**config.mk**
```make
export PLATFORM = asap7
export DESIGN_NAME = cjb_mul8_seq_ctrl
export DESIGN_NICKNAME = d
export VERILOG_FILES = /design/src/rtl/cjb_mul8_seq_ctrl.sv
export SDC_FILE = /design/constraint.sdc
export NUM_CORES = 1
export LEC_CHECK = 0
export BUFFER_PORTS_ARGS = -buffer_cell BUFx4_ASAP7_75t_R
export CORE_MARGIN = 1
export CORE_UTILIZATION = 35
export CORNER = BC
export DETAILED_ROUTE_END_ITERATION = 16
export PLACE_DENSITY_LB_ADDON = 0.3
export SYNTH_ARGS = -nofsm -noshare
export SYNTH_HDL_FRONTEND = slang
export SYNTH_SLANG_ARGS = --single-unit
```
**constraint.sdc**
```tcl
# times in ps, capacitances in fF
create_clock -name clock -period 343 [get_ports clock]
set_clock_uncertainty 5 [all_clocks]
set_input_delay 68.6 -clock clock [delete_from_list [all_inputs] [get_ports clock]]
set_output_delay 68.6 -clock clock [all_outputs]
set_load 5 [all_outputs]
```
**src/rtl/cjb_mul8_seq_ctrl.sv**
```systemverilog
// rtl/cjb_mul8_seq_ctrl.sv - 8x8 unsigned shift-add multiplier controller with start/done handshake
// One shared 8-bit ripple adder is reused over 8 CALC cycles; the product is committed on entry to DONE.

module cjb_8bit_addsub_struc_v (
  input  logic [7:0] x,
  input  logic [7:0] y,
  input  logic       cin,
  input  logic       sub,
  output logic [7:0] sum,
  output logic       cout,
  output logic       ovf
);

  logic [7:0] yx;
  logic [8:0] c;

  assign yx   = y ^ {8{sub}};
  assign c[0] = cin ^ sub;

  genvar i;
  generate
    for (i = 0; i < 8; i++) begin : g_fa
      assign sum[i]   = x[i] ^ yx[i] ^ c[i];
      assign c[i + 1] = (x[i] & yx[i]) | (c[i] & (x[i] ^ yx[i]));
    end
  endgenerate

  assign cout = c[8];
  assign ovf  = c[8] ^ c[7];

endmodule

module cjb_mul8_seq_ctrl #(
  parameter bit CLR_ON_START = 1'b1
) (
  input  logic        clock,
  input  logic        reset_n,
  input  logic        start,
  input  logic        abort,
  input  logic [7:0]  a,
  input  logic [7:0]  b,
  output logic        busy,
  output logic        done,
  output logic [15:0] result,
  output logic        hi_nz
);

  typedef enum logic [1:0] {
    IDLE = 2'd0,
    CALC = 2'd1,
    DONE = 2'd2
  } state_t;

  state_t      state, state_nxt;
  logic [7:0]  m_r, a_r, q_r;
  logic [2:0]  cnt;
  logic [7:0]  m_nxt, a_nxt, q_nxt;
  logic [2:0]  cnt_nxt;
  logic        busy_nxt, done_nxt, hi_nz_nxt;
  logic [15:0] result_nxt;

  logic [7:0]  add_sum;
  logic        add_cout;
  logic        ovf_unused;
  logic [8:0]  ca;
  logic [7:0]  a_shift, q_shift;

  cjb_8bit_addsub_struc_v u_adder (
    .x    (a_r),
    .y    (m_r),
    .cin  (1'b0),
    .sub  (1'b0),
    .sum  (add_sum),
    .cout (add_cout),
    .ovf  (ovf_unused)
  );

  // {C,A} after the conditional add, then the whole {C,A,Q} shifts right by one
  assign ca      = q_r[0] ? {add_cout, add_sum} : {1'b0, a_r};
  assign a_shift = ca[8:1];
  assign q_shift = {ca[0], q_r[7:1]};

  always_ff @(posedge clock or negedge reset_n) begin
    if (!reset_n) begin
      state <= IDLE;
    end else begin
      state <= state_nxt;
    end
  end

  always_comb begin
    state_nxt  = state;
    m_nxt      = m_r;
    a_nxt      = a_r;
    q_nxt      = q_r;
    cnt_nxt    = cnt;
    busy_nxt   = busy;
    done_nxt   = 1'b0;
    result_nxt = result;
    hi_nz_nxt  = hi_nz;
    case (state)
      IDLE: begin
        if (start && !abort) begin
          m_nxt     = a;
          q_nxt     = b;
          a_nxt     = 8'd0;
          cnt_nxt   = 3'd0;
          busy_nxt  = 1'b1;
          state_nxt = CALC;
          if (CLR_ON_START) begin
            result_nxt = 16'd0;
            hi_nz_nxt  = 1'b0;
          end
        end
      end
      CALC: begin
        if (abort) begin
          busy_nxt  = 1'b0;
          state_nxt = IDLE;
        end else begin
          a_nxt   = a_shift;
          q_nxt   = q_shift;
          cnt_nxt = cnt + 3'd1;
          // Final iteration: commit the product so it is valid while done is high
          if (cnt == 3'd7) begin
            state_nxt  = DONE;
            done_nxt   = 1'b1;
            result_nxt = {a_shift, q_shift};
            hi_nz_nxt  = |a_shift;
          end
        end
      end
      DONE: begin
        busy_nxt  = 1'b0;
        state_nxt = IDLE;
      end
      default: begin
        busy_nxt  = 1'b0;
        state_nxt = IDLE;
      end
    endcase
  end

  always_ff @(posedge clock or negedge reset_n) begin
    if (!reset_n) begin
      m_r    <= 8'd0;
      a_r    <= 8'd0;
      q_r    <= 8'd0;
      cnt    <= 3'd0;
      busy   <= 1'b0;
      done   <= 1'b0;
      result <= 16'd0;
      hi_nz  <= 1'b0;
    end else begin
      m_r    <= m_nxt;
      a_r    <= a_nxt;
      q_r    <= q_nxt;
      cnt    <= cnt_nxt;
      busy   <= busy_nxt;
      done   <= done_nxt;
      result <= result_nxt;
      hi_nz  <= hi_nz_nxt;
    end
  end

endmodule
```
==> results.sh, run 1 <==
export IMPL_outcome="complete, but fails checks"
export IMPL_violations="negative setup slack"
export IMPL_hold_violations=0
export IMPL_required_ps=366
export IMPL_die_h_um=12.3
export IMPL_ant_nets=0
export IMPL_netlist_instances=256
export IMPL_slowest_delay_ps=48
export IMPL_final_layout_size_suffix_gt1_share_pct=24.9
export IMPL_slew_viol_final=0
export IMPL_ys_warn_count=1
export IMPL_multi_input_area_um2=15.0
export IMPL_syn_area_um2=37.0
export IMPL_cp_max_fo=2
export IMPL_relSlewSlack_pct=69.1
export IMPL_floorplan_rows=37
export IMPL_drc=0
export IMPL_hold_path_class="input port to async pin"
export IMPL_yosysSeqAreaShare_pct=49.2
export IMPL_cts_tree="done"
export IMPL_clkTransAtPathRegs_ps=30
export IMPL_stdcell_count=416
export IMPL_fillers=550
export IMPL_portBuffers=38
export IMPL_setup_viol=2
export IMPL_overflow=0
export IMPL_ir_drop_uv=3530
export IMPL_clockBufferDepth=2
export IMPL_wirelength_um=676
export IMPL_clk_latency_ps=41
export IMPL_grt_first_pass_wirelength_um=1120
export IMPL_crit_slowest_cell="DFFASRHQNx1"
export IMPL_timing_hold_ws_ps=32.1
export IMPL_synth_seq_cells=48
export IMPL_maxCapViolCount=0
export IMPL_finalWorstSetupSlack_ps=-15.8
export IMPL_core_area_um2=102
export IMPL_worst_slew_pin_slew_ps=98.8
export IMPL_htree_levels=2
export IMPL_final_seq_area_um2=18.2
export IMPL_initial_utilization_pct=36.3
export IMPL_gp_congestion=0.553
export IMPL_vias=2505
export IMPL_finalCritPeriodShare_pct=105
export IMPL_synth_area_leaders="DFFASRHQNx1 (49%), INVx1 (6.5%), OAI21x1 (5.7%), OR3x1 (5.2%), AO21x1 (4.3%)"
export IMPL_p_per_area_nw_per_um2=14200
export IMPL_cts_setup_buffers=0
export IMPL_final_cell_mix="INVx1 (55), DFFASRHQNx1 (48), TIEHIx1 (48)"
export IMPL_yosysUniqueCellTypes=31
export IMPL_dp_hpwl_um=519
export IMPL_synth_ff_type="DFFASRHQNx1"
export IMPL_antennaDiodeCount=0
export IMPL_worstSetupPathType="flop to flop"
export IMPL_fmax_ghz=2.79
export IMPL_async_reset_ff_share_pct=100
export IMPL_vias_per_cell=6.02
export IMPL_synth_top_area_cell="DFFASRHQNx1"
export IMPL_synth_top_cell_area_share_pct=49.2
export IMPL_layout_commonest_cell="INVx1"
export IMPL_cts_root_buf="BUFx2"
export IMPL_ios=39
export IMPL_grt_pass1_vias=2369
export IMPL_layout_min_cycle_time_ps=359
export IMPL_cp_arrival_ps=381
export IMPL_dp_cells=408
export IMPL_crit_chain="NOR2x1, FAx1, INVx1, FAx1, INVx1, FAx1, INVx1, FAx1, INVx1, FAx1, INVx1, FAx1, INVx1, FAx1, INVx1, OR3x1, AND5x1, AO221x1"
export IMPL_wl_per_cell_um=1.63
export IMPL_die_w_um=12.3
export IMPL_drt_pass1_iter_count=3
export IMPL_cts_resized=0
export IMPL_grt_max_degree=49
export IMPL_synth_avg_cell_area_um2=0.144
export IMPL_grtUsageTotal_pct=5.71
export IMPL_nets=368
export IMPL_die_area_um2=151
export IMPL_cp_end_kind="flop"
export IMPL_drtIter0Drc=45
export IMPL_cts_sinks=48
export IMPL_start_kind="flop"
export IMPL_syn2layout_area_growth_pct=22.3
export IMPL_leakage_uw=0.0209
export IMPL_grt_setup_unrepaired="yes"
export IMPL_numCtsBuffers=5
-- critical path: cells and delay by family, from the launching register on --
family,cells,cell delay [ps]
buffers and inverters,7,85
AND/OR/NAND/NOR,3,58
AO/OA/AOI/OAI,1,16
adder cells (fa/ha/maj),7,132
flip-flops,1,48
-- sequential cells by signal (all words and copies together), names as in the netlist --
signal and count:
done 1, state 2, q_r 8, cnt 3, m_r 8, result 16
busy 1, hi_nz 1, a_r 8
-- metrics by stage --
step	total power (µW)	setup TNS (ps)	cell area (µm²)	utilization [%]	worst slack, ps
after floorplan	461	-9.77	39.0	-	-9.77
after global placement	508	-6.86	44.2	43.4	-6.86
after detailed placement	510	-9.82	44.2	43.4	-9.82
after CTS	647	-22.6	45.2	44.4	-17.4
after global routing	665	-62.9	45.2	44.4	-30.7
final	643	-19.2	45.2	44.4	-15.8
-- final timing paths --
| check | start | to | slack [ps] | depth (start not counted) |
|---|---|---|---|---|
| min in group clock | result[8] | result[8] | 33 | 1 |
| setup / recovery | m_r[0] | hi_nz | -16 | 18 |
| setup reg to reg | m_r[0] | hi_nz | -16 | 18 |
| hold reg to reg | result[8] | result[8] | 33 | 1 |
| max in group asynchronous | reset_n | q_r[4] | 274 | 1 |
| hold / removal | reset_n | cnt[0] | 32 | 1 |
-- kinds of logic after synthesis --
logic type | share of synthesized area (%)
and+or+nand+nor | 16.0
buffers and inverters | 10.2
adders and majority gates | 3.86
AOI/OAI and AO/OA | 20.6
other | 0.118
DFF | 49.2
-- Yosys cell counts, drive strengths merged (4+ instances only) --
cell type,number
AND2,14
AND3,6
AO21,18
AOI21,7
BUF,11
DFFASRHQN,48
FA,7
INV,58
NAND2,4
NOR2,5
OA21,5
OA211,8
OAI21,18
OAI22,9
OR3,23
OR4,4
-- layer usage --
| metal | global-route usage, % | vias to the layer above | wire [µm] |
|---|---|---|---|
| M5 | 2.14 | 0 | 28 |
| M6 | 0 | 0 | 0 |
| M1 | - | 948 | - |
| M7 | 0 | - | 0 |
| M4 | 1.49 | 23 | 55 |
| M2 | 12.9 | 1380 | 268 |
| M3 | 11.4 | 154 | 324 |
-- final cells by class --
| type | count | area share, % |
|---|---|---|
| clock buffers | 8 | 2.22 |
| inverters | 58 | 5.71 |
| multi-input cells | 138 | 33.1 |
| flip-flops and latches | 48 | 40.2 |
| well taps | 74 | 4.77 |
| tie cells | 48 | 4.64 |
| repair buffers | 42 | 9.35 |
-- repair_timing --
action | 4_1_cts | 5_1_grt
hold buffers | 0 | 0
setup endpoints to repair | 2 | 3
pin swaps | 1 | 1
gates cloned | 0 | 0
-- where the power goes --
group          switching, µW  internal (µW)
Clock                   65.9           72.6
Sequential              37.0            211
Combinational            141            115
Note: power is estimated with default switching activity, not from simulation.
==> inputs of run 2 (changes only) <==
CELL_PAD_IN_SITES_DETAIL_PLACEMENT = 0   (was not set)
CELL_PAD_IN_SITES_GLOBAL_PLACEMENT = 1   (was not set)
==> run 2 against run 1 <==
Power down 3.8%. Fmax up 0.79%. Highest routed layer unchanged. Die area unchanged. The run still ends with negative setup slack unresolved. Largest cell class unchanged. Register-to-register slack better by 3 ps. Non-clock buffer count unchanged. Core utilization down 0.26 points. Critical path type unchanged. Critical path depth unchanged.
==> results.sh, run 2 (synthesized netlist as in run 1, its figures left out) <==
export IMPL_maxCapViolCount=0
export IMPL_fmax_ghz=2.81
export IMPL_leakage_uw=0.0206
export IMPL_wirelength_um=681
export IMPL_grt_util_m2_pct=14.5
export IMPL_grt_max_degree=49
export IMPL_cts_resized=0
export IMPL_slew_viol_final=0
export IMPL_clkTransAtPathRegs_ps=31
export IMPL_final_core_util_pct=44.1
export IMPL_stdcell_count=416
export IMPL_wl_per_cell_um=1.64
export IMPL_final_cell_mix="INVx1 (55), DFFASRHQNx1 (48), TIEHIx1 (48)"
export IMPL_grt_pass1_vias=2341
export IMPL_drc=0
export IMPL_grt_busiest_layer="M2"
export IMPL_grt_first_pass_wirelength_um=1140
export IMPL_die_h_um=12.3
export IMPL_portBuffers=38
export IMPL_fillers=572
export IMPL_grtUsageTotal_pct=5.84
export IMPL_holdBufCountCts=0
export IMPL_reg2reg_slack_ps=-13
export IMPL_finalWorstSetupSlack_ps=-13.0
export IMPL_hold_path_class="input port to async pin"
export IMPL_die_area_um2=151
export IMPL_syn2layout_area_growth_pct=21.6
export IMPL_numCtsBuffers=5
export IMPL_drtIter0Drc=69
export IMPL_gp_congestion=0.550
export IMPL_largest_reg_flops=16
export IMPL_violations="negative setup slack"
export IMPL_p_per_area_nw_per_um2=13800
export IMPL_regMostFlops="result"
export IMPL_nets=368
export IMPL_overflow=0
export IMPL_relSlewSlack_pct=68.5
export IMPL_final_layout_size_suffix_gt1_share_pct=24.9
export IMPL_core_area_um2=102
export IMPL_start_kind="flop"
export IMPL_cp_end_kind="flop"
export IMPL_clockBufferDepth=2
export IMPL_drt_pass1_iter_count=3
export IMPL_antennaDiodeCount=0
export IMPL_startpoint="m_r[0]"
export IMPL_design_area_um2=45.0
export IMPL_vias=2507
export IMPL_clk_latency_ps=43
export IMPL_required_ps=368
export IMPL_worst_slew_pin_slew_ps=101
export IMPL_hold_violations=0
export IMPL_ios=39
export IMPL_cts_setup_buffers=0
export IMPL_worstSetupPathType="flop to flop"
export IMPL_ant_nets=0
export IMPL_htree_levels=2
export IMPL_die_w_um=12.3
export IMPL_layout_min_cycle_time_ps=356
export IMPL_reg2reg_from="m_r[0]"
export IMPL_outcome="complete, but fails checks"
export IMPL_p_total_uw=619
export IMPL_dp_hpwl_um=504
export IMPL_ir_drop_uv=3260
export IMPL_cts_sinks=48
export IMPL_cts_tree="done"
export IMPL_grt_setup_unrepaired="yes"
export IMPL_m3_usage_pct=10.8
export IMPL_cp_arrival_ps=381
export IMPL_timing_rr_end="hi_nz"
export IMPL_finalCritPeriodShare_pct=104
export IMPL_vias_per_cell=6.03
export IMPL_r2r_worst_path_cells=18
export IMPL_setup_viol=2
export IMPL_grtUsagem4_pct=1.86
export IMPL_cp_max_fo=2
export IMPL_dpl_cell_area_um2=44.2
export IMPL_cts_root_buf="BUFx2"
export IMPL_layout_commonest_cell="INVx1"
export IMPL_floorplan_rows=37
export IMPL_initial_utilization_pct=36.3
export IMPL_dp_cells=408
run 2: changes by cell type in the layout (fill, tap and decap cells not counted), sizes merged:
| cell | change |
|---|---|
| BUF | -1 |
| INV | +1 |
run 2: worst max-delay path, stage by stage, from the launching register on:
cell and delay (ps):
DFFASRHQNx1 48, NOR2x1 14, FAx1 17, INVx1 12, FAx1 17, INVx1 12, FAx1 16, INVx1 12
FAx1 17, INVx1 12, FAx1 16, INVx1 12, FAx1 17, INVx1 12, FAx1 32, INVx1 14
OR3x1 14, AND5x1 30, AO221x1 16
run 2: metal layers:
layer / share of wire, % / up-vias / wire [µm]
M1: - / 948 / -
M2: 41 / 1394 / 281
M3: 46 / 139 / 314
M4: 9.1 / 26 / 62
M5: 3.2 / 0 / 22
M6: 0 / 0 / 0
M7: 0 / - / 0
run 2: cell type report:
| cell class | instances | area, µm² | area share, % |
|---|---|---|---|
| clock buffers | 7 | 0.671 | 1.49 |
| clock inverters | 1 | 0.0729 | 0.162 |
| tie cells | 48 | 2.10 | 4.67 |
| multi-input cells | 138 | 15.0 | 33.3 |
| well taps | 74 | 2.16 | 4.80 |
| flip-flops and latches | 48 | 18.2 | 40.5 |
| inverters | 58 | 2.58 | 5.74 |
| repair buffers | 42 | 4.23 | 9.40 |
run 2: per-stage QoR:
step / worst slack [ps] / hold WS [ps] / setup TNS (ps)
floorplan: -9.77 / 31.9 / -9.77
global placement: -7.79 / 33.0 / -7.79
detailed placement: -9.21 / 33.2 / -9.21
CTS: -15.2 / 33.7 / -18.8
global route: -32.8 / 33.9 / -69.7
finish: -13.0 / 31.1 / -14.6
run 2: worst max-delay path by stage:
stage | endpoint | slack (ps) | depth (start not counted)
3_3_place_gp | hi_nz | -8 | 18
3_5_place_dp | hi_nz | -9 | 18
2_1_floorplan | hi_nz | -10 | 18
5_1_grt | hi_nz | -33 | 18
6_report | hi_nz | -13 | 18
4_1_cts | hi_nz | -15 | 18
run 2: report_power, final:
group	switching [µW]	total [µW]	internal [µW]
clock	69.2	114	45.2
sequential	36.7	247	211
combinational	142	257	115
==> inputs of run 3 (changes only) <==
SYNTH_HIERARCHICAL = 1   (was not set)
SYNTH_MINIMUM_KEEP_SIZE = 0   (was not set)
==> run 3 against run 2 <==
The flow still finishes with violations (negative setup slack). Final area rose by 8.3%. Cell count rose by 9.1%. Via count rose by 6.1%. Worst hold slack got worse by 3.1 ps. Clock power rose by 14%. Area after synthesis rose by 8.4%. Critical path type unchanged. Critical endpoint unchanged.
==> results.sh, run 3 <==
export IMPL_cpMostUsedCell="FAx1"
export IMPL_reg2reg_slack_ps=-42
export IMPL_combPwrFrac_pct=50.7
export IMPL_die_w_um=12.7
export IMPL_grt_setup_unrepaired="yes"
export IMPL_vias_per_cell=5.86
export IMPL_clk_latency_ps=44
export IMPL_drc=0
export IMPL_finalWorstSetupSlack_ps=-41.8
export IMPL_gp_congestion=0.528
export IMPL_r2r_worst_path_cells=19
export IMPL_numCtsBuffers=5
export IMPL_worstSetupPathType="flop to flop"
export IMPL_nets=403
export IMPL_syn_area_um2=40.1
export IMPL_p_int_uw=504
export IMPL_netSwitchingPower_uw=366
export IMPL_final_layout_size_suffix_gt1_share_pct=23.4
export IMPL_p_sw_share_pct=42.1
export IMPL_fmax_ghz=2.60
export IMPL_crit_chain="INVx1, XOR2x2, FAx1, INVx1, FAx1, INVx1, FAx1, INVx1, FAx1, INVx1, FAx1, INVx1, FAx1, FAx1, FAx1, INVx1, OR5x1, AO22x1, AO32x1"
export IMPL_clockBufferDepth=2
export IMPL_p_per_area_nw_per_um2=17900
export IMPL_drt_pass1_iter_count=3
export IMPL_required_ps=378
export IMPL_syn2layout_area_growth_pct=21.5
export IMPL_hold_path_class="input port to async pin"
export IMPL_slew_viol_final=0
export IMPL_reg2reg_from="m_r[0]"
export IMPL_vias=2661
export IMPL_p_total_uw=870
export IMPL_relSlewSlack_pct=64.7
export IMPL_synth_avg_cell_area_um2=0.140
export IMPL_final_seq_area_um2=18.2
export IMPL_ios=39
export IMPL_cts_root_buf="BUFx4"
export IMPL_regMostFlops="result"
export IMPL_maxCapViolCount=0
export IMPL_layout_min_cycle_time_ps=385
export IMPL_startpoint="m_r[0]"
export IMPL_cp_end_kind="flop"
export IMPL_multi_input_area_um2=17.7
export IMPL_layout_commonest_cell="INVx1"
export IMPL_p_seq_share_pct=34.3
export IMPL_crit_end="hi_nz"
export IMPL_clockPowerShare_pct=15.0
export IMPL_start_kind="flop"
export IMPL_wirelength_um=736
export IMPL_ys_warn_count=33
export IMPL_overflow=0
export IMPL_outcome="complete, but fails checks"
export IMPL_die_h_um=12.7
export IMPL_violations="negative setup slack"
export IMPL_dp_hpwl_um=548
export IMPL_hold_violations=0
export IMPL_fillers=605
export IMPL_dpl_cell_area_um2=47.7
export IMPL_cts_sinks=48
export IMPL_cp_arrival_ps=420
export IMPL_cp_max_fo=2
export IMPL_core_area_um2=112
export IMPL_wl_per_cell_um=1.62
export IMPL_holdBufCountCts=0
export IMPL_leakage_uw=0.0231
export IMPL_die_area_um2=161
export IMPL_netlist_instances=287
export IMPL_portBuffers=38
export IMPL_antennaDiodeCount=0
export IMPL_grt_first_pass_wirelength_um=1210
export IMPL_finalCritPeriodShare_pct=112
export IMPL_design_area_um2=48.7
export IMPL_drtIter0Drc=58
export IMPL_worst_slew_pin_slew_ps=113
export IMPL_ir_drop_uv=4760
export IMPL_crit_slowest_cell="DFFASRHQNx1"
export IMPL_initial_utilization_pct=35.8
export IMPL_grtUsageTotal_pct=5.75
export IMPL_grt_pass1_vias=2567
export IMPL_largest_reg_flops=16
export IMPL_cts_tree="done"
export IMPL_floorplan_rows=39
export IMPL_grt_max_degree=49
export IMPL_setup_viol=5
export IMPL_timing_rr_end="hi_nz"
export IMPL_slowest_delay_ps=45
export IMPL_htree_levels=2
export IMPL_clkTransAtPathRegs_ps=23
export IMPL_ant_nets=0
export IMPL_final_cell_mix="INVx1 (63), DFFASRHQNx1 (48), TIEHIx1 (48)"
[run 3: cell count changes in the layout (fill, tap and decap cells not counted), moves of 8 or more]
cell / delta
NAND2x1: +10
OAI22x1: -9
OR3x1: -13
INVx1: +8
AND2x2: -8
AO21x1: +16
AOI21x1: +14
[run 3: power by group through the flow]
| stage | Sequential (µW) | Combinational (µW) | Clock, µW |
|---|---|---|---|
| global route | 303 | 463 | 138 |
| detailed placement | 305 | 436 | 0 |
| floorplan | 293 | 353 | 0 |
| global placement | 304 | 434 | 0 |
| finish | 298 | 441 | 130 |
| CTS | 299 | 443 | 133 |
[run 3: final cells by class]
cell class,count,area share [%]
inverters,64,5.81
flip-flops and latches,48,37.4
repair buffers,46,9.40
multi-input cells,160,36.4
well taps,78,4.67
clock inverters,2,0.329
clock buffers,6,1.53
tie cells,50,4.49
[run 3: worst min path at each step]
| stage | depth (start not counted) | end | slack (ps) |
|---|---|---|---|
| 2_1_floorplan | 1 | q_r[1] | 32 |
| 3_3_place_gp | 1 | q_r[3] | 33 |
| 3_5_place_dp | 1 | q_r[5] | 34 |
| 4_1_cts | 1 | result[3] | 33 |
| 5_1_grt | 1 | result[3] | 28 |
| 6_report | 1 | result[3] | 28 |
[run 3: critical path: cells and delay by family (launching register included)]
family	cells	cell delay, ps
adder cells (fa/ha/maj)	8	158
flip-flops	1	45
AND/OR/NAND/NOR	1	31
buffers and inverters	7	80
AO/OA/AOI/OAI	2	39
XOR/XNOR	1	21
[run 3: per-layer routing]
metal	wire length (µm)	vias up	track usage (%)
M7	0	-	0
M6	0	0	0
M5	15	0	1.39
M4	41	23	1.61
M3	360	98	11.3
M2	319	1515	13.8
M1	-	1025	-
[run 3: what timing repair did]
| item | 4_1_cts | 5_1_grt |
|---|---|---|
| resized for setup | 2 | 0 |
| setup buffers | 0 | 1 |
| cloned | 0 | 0 |
| pin swaps | 2 | 3 |
| setup endpoints to repair | 7 | 8 |
| endpoints found under the hold margin | 0 | 0 |
[run 3: stage by stage]
stage          std cells  util [%]  setup TNS (ps)  setup WS, ps  hold WS, ps
2_1_floorplan        335         -           -49.2         -30.6         32.2
3_3_place_gp         446      42.6            -106         -36.3         33.2
3_5_place_dp         446      42.6            -122         -39.6         33.8
4_1_cts              454      43.5            -139         -43.6         32.8
5_1_grt              454      43.5            -257         -61.1         28.4
6_report             454      43.5            -130         -41.8         28.0
